## src/rtl/stepper_cmd_sequencer.sv

```systemverilog
// Buffers move/dwell commands in a small FIFO and issues them one at a time to the Stepper driver.
// Define STEPPER_SEQ_FLUSH_EN to make op 11 an immediate queue flush instead of a queued no-op.
module stepper_cmd_sequencer #(
    parameter int unsigned DEPTH       = 4,
    parameter int unsigned START_WAIT  = 16,
    parameter int unsigned DWELL_SHIFT = 10
) (
    input  logic                   CLK100MHZ,
    input  logic                   CPU_RESETN,
    input  logic [31:0]            cmd_data,
    input  logic                   cmd_wr,
    output logic                   cmd_full,
    output logic [$clog2(DEPTH):0] cmd_count,
    output logic [31:0]            step_data,
    output logic                   step_new,
    input  logic                   step_busy,
    output logic                   seq_busy,
    output logic                   err_ovf,
    output logic [20:0]            last_target
);
    localparam int unsigned AW = $clog2(DEPTH);
    localparam int unsigned CW = 21 + DWELL_SHIFT;
    localparam int unsigned SW = (START_WAIT > 1) ? $clog2(START_WAIT) : 1;

    typedef enum logic [2:0] {S_IDLE, S_ISSUE, S_START, S_RUN, S_DWELL} state_t;
    typedef enum logic [1:0] {OP_ABS = 2'b00, OP_REL = 2'b01, OP_DWELL = 2'b10, OP_AUX = 2'b11} op_t;

    logic [22:0]   mem [DEPTH];
    logic [AW-1:0] wr_ptr, rd_ptr;
    logic [AW:0]   count;
    logic          full, flush, wr_req, push, pop_req;
    op_t           head_op;
    logic [20:0]   head_arg;
    state_t        state, state_n;
    logic [20:0]   target_q;
    logic [CW-1:0] dwell_cnt;
    logic [SW-1:0] wait_cnt;
    logic          unused_bits;

    assign unused_bits = ^cmd_data[29:21];
    assign head_op     = op_t'(mem[rd_ptr][22:21]);
    assign head_arg    = mem[rd_ptr][20:0];
    assign full        = (count == (AW+1)'(DEPTH));

`ifdef STEPPER_SEQ_FLUSH_EN
    assign flush = cmd_wr && (cmd_data[31:30] == 2'b11);
`else
    assign flush = 1'b0;
`endif

    assign wr_req    = cmd_wr && !flush;
    // A pop in the same cycle frees a slot, so a write into a full FIFO is still accepted.
    assign push      = wr_req && (!full || pop_req);
    assign cmd_full  = full;
    assign cmd_count = count;
    assign seq_busy  = (state != S_IDLE) || (count != '0);

    always_ff @(posedge CLK100MHZ) begin
        if (push)
            mem[wr_ptr] <= {cmd_data[31:30], cmd_data[20:0]};
    end

    always_ff @(posedge CLK100MHZ or negedge CPU_RESETN) begin
        if (!CPU_RESETN) begin
            wr_ptr  <= '0;
            rd_ptr  <= '0;
            count   <= '0;
            err_ovf <= 1'b0;
        end else if (flush) begin
            rd_ptr <= wr_ptr;
            count  <= '0;
        end else begin
            if (push)
                wr_ptr <= wr_ptr + 1'b1;
            if (pop_req)
                rd_ptr <= rd_ptr + 1'b1;
            if (push && !pop_req)
                count <= count + 1'b1;
            else if (pop_req && !push)
                count <= count - 1'b1;
            if (wr_req && full && !pop_req)
                err_ovf <= 1'b1;
        end
    end

    always_comb begin
        state_n = state;
        pop_req = 1'b0;
        case (state)
            S_IDLE: begin
                if ((count != '0) && !step_busy && !flush) begin
                    pop_req = 1'b1;
                    case (head_op)
                        OP_ABS, OP_REL: state_n = S_ISSUE;
                        OP_DWELL:       state_n = S_DWELL;
                        default:        state_n = S_IDLE;
                    endcase
                end
            end
            S_ISSUE: state_n = S_START;
            S_START: begin
                if (step_busy)
                    state_n = S_RUN;
                else if (wait_cnt == SW'(START_WAIT - 1))
                    state_n = S_IDLE;
            end
            S_RUN: begin
                if (!step_busy)
                    state_n = S_IDLE;
            end
            S_DWELL: begin
                if (flush || (dwell_cnt <= CW'(1)))
                    state_n = S_IDLE;
            end
            default: state_n = S_IDLE;
        endcase
    end

    always_ff @(posedge CLK100MHZ or negedge CPU_RESETN) begin
        if (!CPU_RESETN) begin
            state       <= S_IDLE;
            target_q    <= '0;
            dwell_cnt   <= '0;
            wait_cnt    <= '0;
            step_new    <= 1'b0;
            step_data   <= '0;
            last_target <= '0;
        end else begin
            state    <= state_n;
            step_new <= 1'b0;
            if (pop_req) begin
                target_q  <= (head_op == OP_ABS) ? head_arg : last_target + head_arg;
                dwell_cnt <= (head_arg == '0) ? CW'(1) : (CW'(head_arg) << DWELL_SHIFT);
            end
            if (state == S_DWELL)
                dwell_cnt <= dwell_cnt - 1'b1;
            if (state == S_ISSUE)
                wait_cnt <= '0;
            else if (state == S_START)
                wait_cnt <= wait_cnt + 1'b1;
            // Outputs are registered, so the pulse lands in the cycle after ISSUE.
            if (state == S_ISSUE) begin
                step_new    <= 1'b1;
                step_data   <= {11'b0, target_q};
                last_target <= target_q;
            end
        end
    end

endmodule

```

## config.mk

```make
export PLATFORM = ihp-sg13g2
export DESIGN_NAME = stepper_cmd_sequencer
export DESIGN_NICKNAME = d
export VERILOG_FILES = /design/src/rtl/stepper_cmd_sequencer.sv
export SDC_FILE = /design/constraint.sdc
export NUM_CORES = 1
export LEC_CHECK = 0
export BUFFER_PORTS_ARGS = -buffer_cell sg13g2_buf_2
export CORE_MARGIN = 17
export CORE_UTILIZATION = 50
export CTS_BUF_LIST = sg13g2_buf_4 sg13g2_buf_8 sg13g2_buf_16
export CTS_CLUSTER_SIZE = 5
export DETAILED_ROUTE_END_ITERATION = 10
export PLACE_DENSITY = 0.8
export SYNTH_ARGS = -nofsm -noshare
export SYNTH_HDL_FRONTEND = slang
export SYNTH_SLANG_ARGS = --single-unit
```

## constraint.sdc

```tcl
create_clock -name CLK100MHZ -period 2.7 [get_ports CLK100MHZ]
set_input_delay 0.27 -clock CLK100MHZ [delete_from_list [all_inputs] [get_ports CLK100MHZ]]
set_output_delay 0.27 -clock CLK100MHZ [all_outputs]
set_load 0.01 [all_outputs]
```

==> results.cfg, run 1 <==
[global_routing]
overflow = 0
antenna_found_initial = 0
grt_pass1_wl_um = 49100
grt_pass1_vias = 7330
grt_use_total = 0.0865
grt_max_degree = 17

[detailed_routing]
dr_wl_metal4_um = 1610
routed_wl_um = 31500
drt_iter0_markers = 526
drtAntennaViolNets = 0
metal3WireLength_um = 13100
wl_per_cell_um = 27.4
drc = 0
viasPerCell = 6.30
first_pass_iters = 5
vias = 7234
wl_metal2_um = 16800

[cells_and_area]
diodes = 0
final_core_util = 0.599
syn_to_final_growth_pct = 16.8
final_layout_size_suffix_gt1_frac = 0.128
nets = 1175

[placed_design]
dpl_worst_slack_ns = -0.0130
io_buffers = 75
post-dp-hpwl_um = 23200
gp_congestion = 0.464

[timing]
drv_fanout = 1
skew_ns = 0.00949
setup_viol = 0
finalWorstSetupSlack_ns = 0.167
hold_viol_final = 0
worst_slew_pin_slew_ns = 0.732
max_freq_mhz = 395
hold-worst-slack_ns = 0.112
grt_setup_unrepaired = false
maxSlewHeadroom = 0.708
fin_crit_sh = 0.938
maxSlewViolCount = 0
fin_crit_ns = 2.53

[power]
ir_drop_mv = 8.56
power.leakage_nw = 984
total_power_mw = 13.6
power_density_nw_per_um2 = 673

[synthesis]
synth_seq_cells = 181
syn_avg_cell_area_um2 = 18.9
yosys.cell_count.top_type = dfrbpq_1
synthFlopType = dfrbpq_1
synth_top_area_share = 0.514
yosysWarnings = 1
yosysUniqueCellTypes = 38
syn_inst = 913
syn_area_um2 = 17200
synth_area_leader_cell = dfrbpq_1
yosys-top-cells-area = dfrbpq_1 (51%), mux2_1 (12%), mux4_1 (5.1%)
ys_seq_area_frac = 0.514
synthTopCellsByCount = dfrbpq_1 (181), mux2_1 (110), buf_1 (82)

[worst_setup_path]
setup.worst_path.start_class = flip-flop
required_ns = 2.96
end_kind = flip-flop
reg2reg_setup_slack_ns = 0.17
crit_type = flip-flop to flip-flop
worst-path-max-fanout = 6
cp.arrival_ns = 2.79

[die]
std_cell_rows = 48
fp.dieH_um = 220
taps = 0
start_util = 0.513
core_area_um2 = 33600
ioPinCount = 96
die_w_um = 220
die-area_um2 = 48300

[job]
maxCapViolations = 0

[clock_tree]
cts_sinks = 181
holdBufCountCts = 0
cts_tree = done
cts_buffers = 49
max-clock-path-buffers = 3
insertion_delay_ns = 0.37
htree_levels = 5
clk_pin_slew_ns = 0.03
clock-root-buffer = buf_8

[run_status]
status = finished with violations
failed_checks = max-fanout violations

[min_path]
hold_path.class = input pin to flip-flop
-- worst paths after layout --
check / from / end / cells after the start
max in group asynchronous: CPU_RESETN / step_new$_DFF_PN0_ / 4
max reg2reg: rd_ptr[1]$_DFFE_PN0P_ / target_q[20]$_DFFE_PN0P_ / 16
min in group asynchronous: CPU_RESETN / last_target[19]$_DFFE_PN0P_ / 1
max: rd_ptr[1]$_DFFE_PN0P_ / target_q[20]$_DFFE_PN0P_ / 16
min reg2reg: err_ovf$_DFFE_PN0P_ / err_ovf$_DFFE_PN0P_ / 1
min: cmd_data[9] / mem[3][9]$_DFFE_PP_ / 2
-- power by group --
| part | switching (mW) | internal [mW] |
|---|---|---|
| Clock | 0.877 | 1.77 |
| Combinational | 2.57 | 2.36 |
| Sequential | 0.589 | 5.38 |
-- per-layer routing --
| metal | up-vias | track usage | share of wire |
|---|---|---|---|
| Metal5 | - | 0 | 0.0014 |
| Metal4 | 2 | 0.00218 | 0.051 |
| Metal3 | 248 | 0.131 | 0.41 |
| Metal2 | 3308 | 0.222 | 0.53 |
| Metal1 | 3676 | - | - |
-- stage by stage --
step | setup TNS [ns] | cell area [um2] | std cells
2_1_floorplan | 0 | 18000 | 1014
3_3_place_gp | 0 | 18500 | 1084
3_5_place_dp | -0.0130 | 18500 | 1084
4_1_cts | 0 | 20100 | 1144
5_1_grt | 0 | 20100 | 1148
6_report | 0 | 20100 | 1148
-- cell type report --
| cell class | count | area, um2 |
|---|---|---|
| clock buffers | 49 | 1500 |
| clock inverters | 11 | 59.9 |
| fillers | 1673 | 13500 |
| inverters | 33 | 181 |
| multi-input cells | 598 | 7330 |
| flip-flops and latches | 181 | 8870 |
| tie cells | 103 | 748 |
| repair buffers | 173 | 1450 |
-- cells by family after synthesis --
group,synth area share
AND/OR/NAND/NOR,0.137
flip-flops,0.514
AO/OA/AOI/OAI,0.0847
multiplexers,0.167
buffers and inverters,0.0600
XOR/XNOR,0.0370
other,0.000842
-- state kept, by name (all words and copies together), names as in the netlist --
register     count
wr_ptr           2
dwell_cnt       31
cmd_count        3
err_ovf          1
rd_ptr           2
step_new         1
wait_cnt         4
target_q        21
last_target     21
mem             92
state            3
-- timing repair --
item,CTS,global route
setup endpoints to repair,1,3
setup buffers,0,4
pin swaps,0,2
resized for setup,1,8
endpoints found under the hold margin,0,0
-- critical path: stages, from the launching register on --
cell      delay [ns]
dfrbpq_1        0.26
mux2_1          0.22
a221oi_1        0.28
nor3_1          0.10
a221oi_1        0.20
nand3_1         0.11
buf_4           0.11
nand4_1         0.05
nand4_1         0.12
buf_4           0.11
nand4_1         0.05
nand4_1         0.17
buf_1           0.14
nand4_1         0.06
a21o_2          0.13
mux2_1          0.16
or4_1           0.15
-- cell usage in the layout (no fill, tap or decap), drive strengths merged, types with 13 or more instances in the layout --
cell and n:
a21oi 30, a221oi 13, a22oi 18, and2 19, buf 222, dfrbpq 181
inv 44, mux2 110, mux4 23, nand2 75, nand2b 14, nand3 23
nor2 66, nor3 31, o21ai 76, tiehi 92, xnor2 38
Power figures use the tool's default switching activity.
==> run 2, diff against run 1 <==
==> constraint.sdc (replaced) <==
create_clock -name CLK100MHZ -period 2.52 [get_ports CLK100MHZ]
set_input_delay 0.252 -clock CLK100MHZ [delete_from_list [all_inputs] [get_ports CLK100MHZ]]
set_output_delay 0.252 -clock CLK100MHZ [all_outputs]
set_load 0.01 [all_outputs]
==> results.cfg, run 2 (synthesis gave the netlist of run 1 again) <==
[power]
power_density_nw_per_um2 = 724
clockPowerShare = 0.191
switchingPower_mw = 4.39
power.leakage_nw = 976
combPwrFrac = 0.377
swShare = 0.297
internal-power_mw = 10.4
ir_drop_mv = 12.0
power_frac_seq = 0.432

[cells_and_area]
fin_cells = 1179
stdcell_area_um2 = 20400
nets = 1206
syn_to_final_growth_pct = 18.5
multiInputGateArea_um2 = 7360
num-fill-cells = 1616
final_cell_mix = dfrbpq_1 (179), buf_1 (113), mux2_1 (110)
diodes = 0
largestRegisters = mem (92), dwell_cnt (31)
final_layout_size_suffix_gt1_frac = 0.132
seq_area_um2 = 8870
final_core_util = 0.608
largest-register = mem
final_common_cell = dfrbpq_1
largest_register_ffs = 92

[timing]
maxSlewViolCount = 0
skew_ns = 0.00660
setup_viol = 1
max_freq_mhz = 395
fin_crit_ns = 2.53
fin_crit_sh = 1.01
grt_setup_unrepaired = true
finalWorstSetupSlack_ns = -0.0138
worst_slew_pin_slew_ns = 0.397
drv_fanout = 1
maxSlewHeadroom = 0.842
hold-worst-slack_ns = 0.0941
hold_viol_final = 0

[die]
start_util = 0.513
fp.dieH_um = 220
die-area_um2 = 48300
ioPinCount = 96
taps = 0
std_cell_rows = 48
core_area_um2 = 33600
die_w_um = 220

[worst_setup_path]
end_kind = flip-flop
worst-path-max-fanout = 7
reg2reg_depth = 17
setup.worst_path.start_class = flip-flop
worstReg2RegStart = rd_ptr[0]$_DFFE_PN0P_
required_ns = 2.77
crit_start = rd_ptr[0]$_DFFE_PN0P_
reg2reg_setup_slack_ns = -0.01
crit_type = flip-flop to flip-flop
crit_end = target_q[20]$_DFFE_PN0P_
r2r_end = target_q[20]$_DFFE_PN0P_
cp.arrival_ns = 2.78

[clock_tree]
htree_levels = 5
insertion_delay_ns = 0.37
cts_sinks = 181
holdBufCountCts = 0
max-clock-path-buffers = 3
clk_pin_slew_ns = 0.03
clock-root-buffer = buf_8
cts_tree = done
cts_buffers = 49

[global_routing]
antenna_found_initial = 0
grt_pass1_vias = 7315
grt_max_degree = 17
grt_use_total = 0.0873
grt_pass1_wl_um = 49600
overflow = 0

[detailed_routing]
metal3WireLength_um = 13000
routed_wl_um = 31500
viasPerCell = 6.18
wl_metal2_um = 17100
drtAntennaViolNets = 0
first_pass_iters = 5
wl_per_cell_um = 26.7
drt_iter0_markers = 451
drc = 0
dr_wl_metal4_um = 1350
vias = 7288

[placed_design]
gp_congestion = 0.469
dpl_worst_slack_ns = -0.0588
post_dp_cell_area_um2 = 18700
numPlacedInstances = 1108
post-dp-hpwl_um = 23400
io_buffers = 75

[min_path]
min_from = cmd_data[13]
hold_path.class = input pin to flip-flop

[run_status]
status = finished with violations
failed_checks = max-fanout violations, negative setup slack

[job]
maxCapViolations = 0
run 2: cell types whose count changed in the layout (fill, tap and decap cells not counted):
| cell | delta |
|---|---|
| nor2_1 | -1 |
| buf_2 | +2 |
| nor2_2 | +1 |
| nor3_1 | -3 |
| a21oi_2 | +1 |
| buf_1 | +28 |
| a21oi_1 | -1 |
| buf_4 | -2 |
| dfrbpq_2 | +1 |
| nor3_2 | +3 |
| dfrbpq_1 | -1 |
| buf_8 | +3 |
run 2: cell type report:
| cell class | count | share of cell area |
|---|---|---|
| Clock buffer | 49 | 0.0736 |
| Clock inverter | 11 | 0.00293 |
| Inverter | 33 | 0.00888 |
| Multi-Input combinational cell | 598 | 0.360 |
| Sequential cell | 181 | 0.434 |
| Tie cell | 103 | 0.0366 |
| Timing Repair Buffer | 204 | 0.0839 |
run 2: worst min path at each step:
| stage | endpoint | slack (ns) | depth (start not counted) |
|---|---|---|---|
| after floorplan | last_target[6]$_DFFE_PN0P_ | 0.26 | 2 |
| after global placement | last_target[10]$_DFFE_PN0P_ | 0.27 | 2 |
| after detailed placement | last_target[3]$_DFFE_PN0P_ | 0.28 | 2 |
| after CTS | mem[3][13]$_DFFE_PP_ | 0.07 | 2 |
| after global routing | mem[2][17]$_DFFE_PP_ | 0.07 | 2 |
| final | mem[3][13]$_DFFE_PP_ | 0.09 | 2 |
run 2: what timing repair did:
item / CTS / global route
pin swaps: 1 / 13
setup buffers: 1 / 10
endpoints found under the setup margin: 2 / 4
cloned: 0 / 0
gates resized for setup: 3 / 8
run 2: power groups by stage:
stage / logic [mW] / registers, mW / clock network (mW)
3_3_place_gp: 5.21 / 6.37 / 0
5_1_grt: 6.09 / 6.52 / 2.97
6_report: 5.58 / 6.39 / 2.82
4_1_cts: 5.43 / 6.40 / 2.83
2_1_floorplan: 4.10 / 6.18 / 0
3_5_place_dp: 5.38 / 6.42 / 0
run 2: through the flow:
step	power [mW]	setup TNS, ns
after floorplan	10.3	0
after global placement	11.6	0
after detailed placement	11.8	-0.0833
after CTS	14.7	0
after global routing	15.6	-0.258
final	14.8	-0.0138
run 2: layer usage:
metal	global-route usage	up-vias	share of wire
Metal3	0.132	235	0.41
Metal4	0.000727	2	0.043
Metal5	0	-	0.000032
Metal1	-	3757	-
Metal2	0.227	3294	0.54
run 2: critical path, stage by stage (launching register included):
cell and delay (ns):
dfrbpq_2 0.23, buf_8 0.11, mux4_1 0.26, xnor2_1 0.15, nor3_2 0.18, nor2_2 0.08, nand3_1 0.05, buf_4 0.10
nand4_1 0.11, nand4_1 0.10, buf_1 0.10, nand4_1 0.16, nand4_1 0.11, buf_1 0.10, nand4_1 0.12, a21o_2 0.18
mux2_1 0.13, or4_1 0.15
